===== src/rtl/seq_divider16.sv =====
// Sequential 16-bit unsigned restoring divider with a start/busy/done handshake.
// Performs one trial subtraction per clock through the hs16b subtractor.

module hs16b (
    input  logic [15:0] a,
    input  logic [15:0] b,
    output logic [15:0] s,
    output logic        cout
);
    // Ripple subtractor a + ~b + 1; the final carry high means no borrow.
    logic [16:0] carry;

    assign carry[0] = 1'b1;

    generate
        for (genvar gi = 0; gi < 16; gi++) begin : g_bit
            assign s[gi]       = a[gi] ^ ~b[gi] ^ carry[gi];
            assign carry[gi+1] = (a[gi] & ~b[gi]) | (a[gi] & carry[gi]) | (~b[gi] & carry[gi]);
        end
    endgenerate

    assign cout = carry[16];
endmodule

module seq_divider16 #(
    parameter int WIDTH = 16
) (
    input  logic             CLK,
    input  logic             nRESET,
    input  logic             START,
    input  logic [WIDTH-1:0] A,
    input  logic [WIDTH-1:0] B,
    output logic [WIDTH-1:0] Q,
    output logic [WIDTH-1:0] R,
    output logic             BUSY,
    output logic             DONE,
    output logic             DIVZ
);
    localparam int CNT_W = $clog2(WIDTH + 1);

    typedef enum logic [1:0] {
        IDLE = 2'd0,
        RUN  = 2'd1,
        FIN  = 2'd2
    } state_t;

    state_t           state_reg, state_next;
    logic [WIDTH-1:0] d_reg, d_next;
    logic [WIDTH-1:0] y_reg, y_next;
    logic [WIDTH-1:0] p_reg, p_next;
    logic [CNT_W-1:0] cnt_reg, cnt_next;
    logic [WIDTH-1:0] q_reg, q_next;
    logic [WIDTH-1:0] r_reg, r_next;
    logic             divz_reg, divz_next;

    logic [WIDTH:0]   trial;
    logic [WIDTH-1:0] diff;
    logic             no_borrow;
    logic             accept;
    logic [WIDTH-1:0] d_shifted;
    logic [WIDTH-1:0] p_iter;

    assign trial = {p_reg, d_reg[WIDTH-1]};

    hs16b u_sub (
        .a    (trial[WIDTH-1:0]),
        .b    (y_reg),
        .s    (diff),
        .cout (no_borrow)
    );

    // A set bit 16 means the trial remainder exceeds any 16-bit divisor, and
    // the truncated difference is still exact because trial < 2*divisor.
    assign accept    = trial[WIDTH] | no_borrow;
    assign d_shifted = {d_reg[WIDTH-2:0], accept};
    assign p_iter    = accept ? diff : trial[WIDTH-1:0];

    always_comb begin
        state_next = state_reg;
        d_next     = d_reg;
        y_next     = y_reg;
        p_next     = p_reg;
        cnt_next   = cnt_reg;
        q_next     = q_reg;
        r_next     = r_reg;
        divz_next  = divz_reg;

        case (state_reg)
            IDLE: begin
                if (START) begin
                    if (B != '0) begin
                        d_next     = A;
                        y_next     = B;
                        p_next     = '0;
                        cnt_next   = CNT_W'(WIDTH);
                        state_next = RUN;
                    end else begin
                        q_next     = '1;
                        r_next     = A;
                        divz_next  = 1'b1;
                        state_next = FIN;
                    end
                end
            end
            RUN: begin
                d_next   = d_shifted;
                p_next   = p_iter;
                cnt_next = cnt_reg - 1'b1;
                if (cnt_reg == CNT_W'(1)) begin
                    q_next     = d_shifted;
                    r_next     = p_iter;
                    divz_next  = 1'b0;
                    state_next = FIN;
                end
            end
            FIN: begin
                state_next = IDLE;
            end
            default: begin
                state_next = IDLE;
            end
        endcase
    end

    always_ff @(posedge CLK) begin
        if (!nRESET) begin
            state_reg <= IDLE;
            d_reg     <= '0;
            y_reg     <= '0;
            p_reg     <= '0;
            cnt_reg   <= '0;
            q_reg     <= '0;
            r_reg     <= '0;
            divz_reg  <= 1'b0;
        end else begin
            state_reg <= state_next;
            d_reg     <= d_next;
            y_reg     <= y_next;
            p_reg     <= p_next;
            cnt_reg   <= cnt_next;
            q_reg     <= q_next;
            r_reg     <= r_next;
            divz_reg  <= divz_next;
        end
    end

    assign Q    = q_reg;
    assign R    = r_reg;
    assign DIVZ = divz_reg;
    assign BUSY = (state_reg == RUN);
    assign DONE = (state_reg == FIN);
endmodule


===== config.mk =====
export PLATFORM = asap7
export DESIGN_NAME = seq_divider16
export DESIGN_NICKNAME = d
export VERILOG_FILES = /design/src/rtl/seq_divider16.sv
export SDC_FILE = /design/constraint.sdc
export NUM_CORES = 1
export LEC_CHECK = 0
export BUFFER_PORTS_ARGS = -buffer_cell BUFx2_ASAP7_75t_R
export CAP_MARGIN = 15
export CORE_ASPECT_RATIO = 1.25
export CORE_MARGIN = 1
export CORE_UTILIZATION = 37
export CORNER = TC
export CTS_CLUSTER_SIZE = 8
export DETAILED_ROUTE_END_ITERATION = 8
export GPL_ROUTABILITY_DRIVEN = 1
export HOLD_SLACK_MARGIN = 6.0
export PLACE_DENSITY_LB_ADDON = 0.3
export SYNTH_ARGS = -nofsm -noshare
export SYNTH_HDL_FRONTEND = slang
export SYNTH_SLANG_ARGS = --single-unit

===== constraint.sdc =====
# times in ps, capacitances in fF
create_clock -name CLK -period 1220 [get_ports CLK]
set_input_delay 122 -clock CLK [delete_from_list [all_inputs] [get_ports CLK]]
set_output_delay 122 -clock CLK [all_outputs]
set_load 2 [all_outputs]

Word level (Yosys, flattened, before mapping)
Index checks and enable logic that the tools add are counted.

operators by class
  add/subtract/negate cells = 1
  eq/ne operators = 7
  mux-type cells = 26
  bitwise operators = 127
  reductions and logical operators = 7

operators by type and width
  operator                                                                number
  16-bit two-way mux                                                      11
  16-bit case mux with 2 select lines                                     4
  1-bit bitwise AND                                                       46
  1-bit OR                                                                33
  1-bit XOR                                                               31
  1-bit inverter                                                          17
  16-bit nonzero test                                                     1
  5-bit two-way mux                                                       2
  5-bit case mux with 2 select lines                                      1
  2-bit two-way mux                                                       3
  2-bit != test (second input constant)                                   3
  3-bit AND reduction                                                     2
  5-bit by 1-bit equality test with 1-bit output (second input constant)  1
  5-bit by 1-bit subtractor with 5-bit output (second input constant)     1
  2-bit case mux with 2 select lines                                      1
  4-bit AND reduction                                                     1
  1-bit two-way mux                                                       3
  2-bit by 1-bit equality test with 1-bit output (second input constant)  1
  2-bit equality test (second input constant)                             1
  2-bit zero test                                                         1
  2-bit by 1-bit != test with 1-bit output (second input constant)        1
  1-bit case mux with 2 select lines                                      1
  2-bit AND reduction                                                     1
  2-bit nonzero test                                                      1

word-level totals
  flip-flop bits (word level) = 88
  input port bits = 35
  output and inout port bits = 35
  logic and storage cells = 176

Depth between registers and ports, before layout
Gate-level depths: netlist of run 1.

  depth after elaboration = 53
  mapped depth = 35
  mapped depth without buffers = 34

By module
A second synthesis of run 1 with hierarchy kept.

unflattened totals
  cells, all modules = 527
  area, all modules = 66.426 um^2

by module, submodules not included
  module         instances  cells an instance  area an instance (um^2)  sequential area each (um^2)
  seq_divider16  1          482                61.878                   25.661
  hs16b          1          45                 4.549                    0.000

Worst setup path after synthesis of run 1
Ideal clock, no wire load.

  path kind = flip-flop to flip-flop
  start = reg y_reg[0]
  end = reg r_reg[5], in the netlist R[5]
  library setup time = 18.0 ps
  arrival time = 849.5 ps
  required time = 1202.0 ps
  slack = 352.5 ps
  cell stages (with the launch flop) = 36
  buffers on the path = 1
  clock period less this slack = 867.5 ps
  path through = DFFHQNx1 INVx1 AND2x2 FAx1 INVx1 FAx1 INVx1 FAx1 INVx1 FAx1 INVx1 FAx1 INVx1 FAx1 INVx1 FAx1 INVx1 FAx1 INVx1 FAx1 INVx1 FAx1 INVx1 FAx1 INVx1 FAx1 INVx1 FAx1 INVx1 FAx1 INVx1 MAJx2 NAND2x1 BUFx2 AO221x1 OA21x2

on the way
  longest elaborated chain between the ends = 53
  elaborated cells between the ends (all ways) = 69
  those cells by class = mux: 3; bitwise: 66

RTL lines
  item                                     line  text
  start: declaration                       49    logic [WIDTH-1:0] y_reg, y_next;
  start signal: assignment                 138   y_reg <= y_next;
  1-bit inverter (*)                       18    assign carry[gi+1] = (a[gi] & ~b[gi]) | (a[gi] & carry[gi]) | (~b[gi] & carry[gi]);
  1-bit bitwise AND                        18
  1-bit OR                                 18
  1-bit OR (*)                             18
  1-bit bitwise AND                        18
  1-bit OR                                 18
  1-bit OR (*)                             18
  1-bit bitwise AND                        18
  [35 not listed]                          -
  1-bit bitwise AND                        18
  1-bit OR (2 in a row)                    18
  1-bit bitwise AND                        18
  1-bit OR (2 in a row)                    18
  1-bit OR                                 74    assign accept = trial[WIDTH] | no_borrow;
  16-bit two-way mux (*)                   76    assign p_iter = accept ? diff : trial[WIDTH-1:0];
  16-bit two-way mux (*)                   109   if (cnt_reg == CNT_W'(1)) begin
  16-bit case mux with 2 select lines (*)  88    case (state_reg)
  end signal: assignment                   142   r_reg <= r_next;
  end: declaration                         53    logic [WIDTH-1:0] r_reg, r_next;

Every way passes the cells marked *; elsewhere a longest branch is shown, timed or not. The select of a mux whose other input is x is not followed.
A chain may end at the register's enable or synchronous reset.

Worst setup path in the final report of run 1
  start = reg y_reg[0]
  end = reg p_reg[10]

on the way
  longest elaborated chain between the ends = 52
  elaborated cells between the ends (all ways) = 68
  those cells by class = mux: 2; bitwise: 66

RTL lines
  item                                     line  text
  1-bit inverter (*)                       18
  1-bit bitwise AND                        18
  1-bit OR                                 18
  1-bit OR (*)                             18
  1-bit bitwise AND                        18
  1-bit OR                                 18
  1-bit OR (*)                             18
  1-bit bitwise AND                        18
  [33 not listed]                          -
  1-bit OR (2 in a row)                    18
  1-bit bitwise AND                        18
  1-bit OR (2 in a row)                    18
  1-bit bitwise AND                        18
  1-bit OR (2 in a row)                    18
  1-bit OR                                 74
  16-bit two-way mux (*)                   76
  16-bit case mux with 2 select lines (*)  88
  end signal: assignment                   139   p_reg <= p_next;
  end: declaration                         50    logic [WIDTH-1:0] p_reg, p_next;

Every way passes the cells marked *; elsewhere a longest branch is shown, timed or not.

==> impl_metrics.yaml, run 1 <==
timing:
  fin_skew_ps: 5.56
  slew-limit-headroom_pct: 32.3
  timing.final.crit_share_pct: 81.6
  grt_setup_unrepaired: "no"
  period_minus_slack_ps: 996
  finalSetupViolations: 0
  final_hold_viol_count: 0
  worst_slack_ps: 224
  timing_max_transition_violations_final: 0
  finalSetupTns_ps: 0
  timing_worst_slew_pin_value_ps: 217
  max_clock_freq_mhz: 1000
routing:
  vias_per_cell: 7.13
  drcViolationCount: 0
  vias: 4770
  drt-initial-drc-count: 150
  final_antenna_net_count: 0
  wl_microns: 1370
  wl_per_cell_microns: 2.05
  detailedRoute.firstPassIterationCount: 4
worst_setup_path:
  critPathMaxStageDelay_ps: 104
  path_max_fanout: 31
  crit_type: "reg -> reg"
  ff2ff_path_depth: 34
  cp-start-kind: "flop"
  critical_path.slowest_cell: "NAND2x1_ASAP7_75t_R"
  worst_ep_arrival_time_ps: 1050
  worst_ep_required_time_ps: 1274
  timing.critical_path.to_type: "flop"
  worst_path_most_repeated_cell: "INVx1_ASAP7_75t_R"
cells_and_area:
  fillerInstances: 880
  postLayoutCoreUtil_pct: 41.2
  antenna_cells: 0
  drive_above_1_share_pct: 36.0
  stdcell_area_sq_um: 73.0
  layout-area-overhead-vs-synth_pct: 10.3
  final-seq-area_sq_um: 25.7
  net_total_in_the_final_layout: 603
  multi_input_comb_area_sq_um: 31.9
placed_design:
  post_dp_cell_area_sq_um: 70.6
  post-dp-hpwl_microns: 984
  port_buffers: 69
  routabilityCongestion: 0.536
  dp_worst_setup_slack_ps: 221
floorplanning:
  io_pins: 70
  die_area_sq_um: 237
  fp.coreArea_sq_um: 177
  initial_core_util_pct: 37.3
  die-width_microns: 14.0
  fp-row-count: 55
  fp.dieH_microns: 17.0
min_path:
  min_path_type: "reg -> reg"
  min_delay_path_depth: 2
yosys:
  post_synth_instance_area_sq_um: 66.2
  synthDistinctLibCells: 33
  syn_inst: 515
  synth_top_area_cell: "DFFHQNx1_ASAP7_75t_R"
  synth_net_count: 564
  ys_ff_latch: 88
  synth-warning-count: 1
  synth.top_cell.area_share_pct: 38.8
  ys_seq_area_share_pct: 38.8
  synth_area_per_cell_sq_um: 0.128
  synth.top_cells.by_area: "DFFHQNx1_ASAP7_75t_R, AO221x1_ASAP7_75t_R, OA211x2_ASAP7_75t_R, INVx1_ASAP7_75t_R, OA21x2_ASAP7_75t_R"
power_and_ir_drop:
  vdd_drop_max_mv: 0.753
  cellPowerDensity_nw_per_um2: 2810
  share_comb_of_total_power_pct: 20.3
  power.static_leakage_nw: 63.9
  reg_power_share_pct: 46.6
  power.clock.fraction_pct: 33.1
  netSwitchingFraction_pct: 28.3
  net_switching_power_mw: 0.0580
  report.power.total_mw: 0.205
  cellInternalPower_mw: 0.147
status:
  status: "completed"
grt:
  grt.overflow.total: 0
  grt.m4_usage_pct: 1.92
  grt_util_m2_pct: 16.3
  grt_busiest_layer: "M2"
  grt_util_m3_pct: 14.7
  track_usage_pct: 7.23
  grt_pass1_wl_microns: 2210
  grt_pass1_vias: 4424
  grt_max_degree: 76
clock_network:
  cts_tree: "done"
  postcts_resize_cnt: 0
  number_of_post_cts_setup_repair_buffers: 0
  post_cts_hold_buffer_count: 0
  clk_latency_ps: 67
  ctsLongestPathBuffers: 2
  numCtsBuffers: 9
  cts.htree.levels: 3
  clock-sinks: 88
  clk_transition_reported_paths_ps: 28
  ctsRootBufferMaster: "BUFx4_ASAP7_75t_R"
run:
  maxCapViolations: 0
## routing by layer
metal | routed length, microns | vias to the layer above | part of all wire, %
M7 | 0 | - | 0
M6 | 0 | 0 | 0
M5 | 53 | 0 | 3.9
M4 | 111 | 59 | 8.1
M3 | 679 | 281 | 49
M2 | 528 | 2605 | 38
M1 | - | 1825 | -
## synth_stat cells (all sizes together)
| cell type | number |
|---|---|
| INV | 100 |
| DFFHQN | 88 |
| BUF | 43 |
| AO221 | 40 |
| AO21 | 37 |
| OA211 | 37 |
| OA21 | 32 |
| AND3 | 24 |
| AND2 | 23 |
| NAND2 | 21 |
| AOI21 | 17 |
| AND4 | 16 |
| FA | 14 |
| OR4 | 7 |
| NOR2 | 3 |
| OAI21 | 2 |
| OR3 | 2 |
| AND5 | 1 |
| AO32 | 1 |
| MAJ | 1 |
| OA22 | 1 |
| OA31 | 1 |
| OAI22 | 1 |
| OR5 | 1 |
| XNOR2 | 1 |
| XOR2 | 1 |
## power by group through the flow
stage	Sequential [mW]	Combinational, mW	Clock [mW]
floorplan	0.0988	0.0366	0
global placement	0.0994	0.0413	0
detailed placement	0.0994	0.0416	0
CTS	0.0957	0.0417	0.0681
global route	0.0960	0.0438	0.0709
finish	0.0957	0.0416	0.0679
## through the flow
stage | instances | hold slack, ps
detailed placement | 653 | 68.5
global placement | 653 | 66.9
CTS | 669 | 67.9
floorplan | 515 | 65.0
global route | 669 | 71.4
finish | 669 | 67.7
## cell type report
| class | instances | share of cell area, % |
|---|---|---|
| clock inverter | 3 | 0.400 |
| inverter | 100 | 6.25 |
| clock buffer | 13 | 2.90 |
| sequential | 88 | 35.2 |
| tap | 110 | 4.40 |
| multi-input combinational | 284 | 43.8 |
| timing repair buffer | 71 | 7.13 |
## cell usage in the layout (no fill, tap or decap), types with 3 or more instances in the layout
master                count
AOI21x1_ASAP7_75t_R      17
NAND2x1_ASAP7_75t_R      20
BUFx2_ASAP7_75t_R        69
BUFx4_ASAP7_75t_R         9
AND2x2_ASAP7_75t_R       22
FAx1_ASAP7_75t_R         14
AND3x1_ASAP7_75t_R       24
OA211x2_ASAP7_75t_R      37
AO21x1_ASAP7_75t_R       34
INVx1_ASAP7_75t_R        87
OA21x2_ASAP7_75t_R       32
AO21x2_ASAP7_75t_R        3
AO221x1_ASAP7_75t_R      40
OR4x1_ASAP7_75t_R         7
AND4x1_ASAP7_75t_R       16
NOR2x1_ASAP7_75t_R        3
INVx2_ASAP7_75t_R        13
DFFHQNx1_ASAP7_75t_R     88
## worst paths after layout
kind	to	from	slack [ps]
max	p_reg[10]$_SDFFE_PN0P_	y_reg[0]$_SDFFE_PN0P_	224
min	cnt_reg[3]$_SDFFE_PN0P_	cnt_reg[3]$_SDFFE_PN0P_	68
max reg2reg	p_reg[10]$_SDFFE_PN0P_	y_reg[0]$_SDFFE_PN0P_	224
min reg2reg	cnt_reg[3]$_SDFFE_PN0P_	cnt_reg[3]$_SDFFE_PN0P_	68
## cell families (layout without fill, tap and decap cells)
| kind of cell | count (synthesis) | count (layout) | synth area share (%) |
|---|---|---|---|
| adders and majority gates | 15 | 15 | 4.52 |
| xor gates and xnor gates | 2 | 2 | 0.485 |
| and+or+nand+nor | 98 | 98 | 13.7 |
| AOI/OAI and AO/OA | 169 | 169 | 29.5 |
| DFF | 88 | 88 | 38.8 |
| buffers and inverters | 143 | 187 | 13.0 |
## critical path, delay by kind of cell (launching register included)
kind                     cells  cell delay, ps
buffers and inverters       15             286
AND/OR/NAND/NOR              3             151
AO/OA/AOI/OAI                1              57
flip-flops                   1              62
adder cells (fa/ha/maj)     15             417
Note: power is estimated with default switching activity, not from simulation.
==> inputs of run 2 (changes only) <==
clock period = 910 ps   (was 1220 ps; I/O delays follow)
==> impl_metrics.yaml, run 2 (synthesized netlist as in run 1, its figures left out) <==
worst_setup_path:
  combined_buffer_and_inverter_count_along_the_critical_path: 16
  cp-start-kind: "flop"
  path_max_fanout: 15
  crit_type: "reg -> reg"
  critical_path.slowest_cell: "DFFHQNx1_ASAP7_75t_R"
  worst_ep_required_time_ps: 963
  worst_ep_arrival_time_ps: 911
  critPathMaxStageDelay_ps: 59
  cpLargestDelayFamily: "adder cells"
  timing.critical_path.to_type: "flop"
  worst_path_most_repeated_cell: "INVx1_ASAP7_75t_R"
power_and_ir_drop:
  power.static_leakage_nw: 64.5
  cellInternalPower_mw: 0.188
  reg_power_share_pct: 48.7
  netSwitchingFraction_pct: 28.7
  cellPowerDensity_nw_per_um2: 3590
  net_switching_power_mw: 0.0756
  share_comb_of_total_power_pct: 22.0
  vdd_drop_max_mv: 1.27
  power.clock.fraction_pct: 29.3
routing:
  wl_microns: 1390
  drt-initial-drc-count: 114
  final_antenna_net_count: 0
  detailedRoute.firstPassIterationCount: 4
  detail_route.wirelength.m2_microns: 518
  routed_wl_m4_microns: 106
  vias_per_cell: 7.07
  wl_per_cell_microns: 2.06
  drcViolationCount: 0
  vias: 4781
  route.m3.wl_microns: 713
  highest_layer: "M5"
cells_and_area:
  most_frequent_cells_in_the_layout: "DFFHQNx1_ASAP7_75t_R, INVx1_ASAP7_75t_R, BUFx2_ASAP7_75t_R"
  layout.cells.most_common: "DFFHQNx1_ASAP7_75t_R"
  stdcell_area_sq_um: 73.2
  antenna_cells: 0
  drive_above_1_share_pct: 36.7
  layout-area-overhead-vs-synth_pct: 10.7
  net_total_in_the_final_layout: 610
clock_network:
  cts.htree.levels: 3
  post_cts_hold_buffer_count: 0
  cts_tree: "done"
  ctsLongestPathBuffers: 2
  clk_latency_ps: 65
  clk_transition_reported_paths_ps: 27
  ctsRootBufferMaster: "BUFx4_ASAP7_75t_R"
  clock-sinks: 88
  numCtsBuffers: 9
timing:
  period_minus_slack_ps: 858
  fin_skew_ps: 4.72
  finalSetupViolations: 0
  timing_max_transition_violations_final: 0
  slew-limit-headroom_pct: 28.8
  timing.final.crit_share_pct: 94.3
  max_clock_freq_mhz: 1170
  grt_setup_unrepaired: "no"
  final_hold_viol_count: 0
  timing_worst_slew_pin_value_ps: 228
  worst_slack_ps: 52.1
grt:
  grt_max_degree: 76
  grt_pass1_vias: 4418
  grt_pass1_wl_microns: 2200
  track_usage_pct: 7.24
  grt.overflow.total: 0
floorplanning:
  initial_core_util_pct: 37.3
  fp-row-count: 55
  fp.coreArea_sq_um: 177
  fp.dieH_microns: 17.0
  io_pins: 70
  die_area_sq_um: 237
  die-width_microns: 14.0
min_path:
  min_path_type: "in -> reg"
run:
  maxCapViolations: 0
status:
  status: "completed"
placed_design:
  dp_worst_setup_slack_ps: -3.70
  port_buffers: 69
  post-dp-hpwl_microns: 981
  routabilityCongestion: 0.546
  post_dp_cell_area_sq_um: 70.8
## run 2: cell count changes in the layout (fill, tap and decap cells not counted), sizes merged
cell / before / now
BUF: 84 / 91
## run 2: layout make-up
type	count	area [sq um]
Timing Repair Buffer	78	5.93
Sequential cell	88	25.7
Tap cell	110	3.21
Inverter	100	4.56
Multi-Input combinational cell	284	31.9
Clock inverter	3	0.248
Fill cell	903	104
Clock buffer	13	1.71
## run 2: worst paths after layout
check / depth (start not counted) / startpoint / to / slack [ps]
setup / recovery: 35 / y_reg[0]$_SDFFE_PN0P_ / R[9]$_SDFFE_PN0P_ / 52
hold / removal: 2 / B[2] / y_reg[2]$_SDFFE_PN0P_ / 55
setup reg to reg: 35 / y_reg[0]$_SDFFE_PN0P_ / R[9]$_SDFFE_PN0P_ / 52
hold reg to reg: 2 / cnt_reg[3]$_SDFFE_PN0P_ / cnt_reg[3]$_SDFFE_PN0P_ / 68
## run 2: power groups by stage
| stage | Clock, mW | Sequential [mW] | Combinational (mW) |
|---|---|---|---|
| after global routing | 0.0806 | 0.129 | 0.0612 |
| final | 0.0772 | 0.128 | 0.0579 |
| after global placement | 0 | 0.133 | 0.0561 |
| after floorplan | 0 | 0.133 | 0.0491 |
| after CTS | 0.0780 | 0.128 | 0.0570 |
| after detailed placement | 0 | 0.133 | 0.0566 |
## run 2: worst reg2reg max path, delay by kind of cell (launching register included)
family	cells	stage delay, ps
buffers and inverters	16	309
AND/OR/NAND/NOR	2	46
flip-flops	1	59
adder cells (fa/ha/maj)	15	378
AO/OA/AOI/OAI	2	54
## run 2: per-layer routing
metal,global-route usage (%),up-vias
M1,-,1839
M2,16.0,2613
M3,15.1,271
M4,1.56,58
M5,2.47,0
M6,0,0
M7,0,-
## run 2: repair_timing
item / in CTS / in global routing
gates resized for setup: 0 / 3
gates cloned: 0 / 1
setup buffers: 1 / 3
endpoints found under the setup margin: 9 / 33
pin swaps: 1 / 9
## run 2: through the flow
| step | TNS, ps | instances | power, mW | utilization (%) | hold slack [ps] |
|---|---|---|---|---|---|
| after floorplan | 0 | 515 | 0.182 | - | 65.0 |
| after global placement | 0 | 655 | 0.189 | 40.0 | 67.0 |
| after detailed placement | -3.70 | 655 | 0.190 | 40.0 | 69.0 |
| after CTS | 0 | 672 | 0.263 | 41.1 | 54.6 |
| after global routing | 0 | 676 | 0.270 | 41.3 | 52.7 |
| final | 0 | 676 | 0.263 | 41.3 | 55.3 |
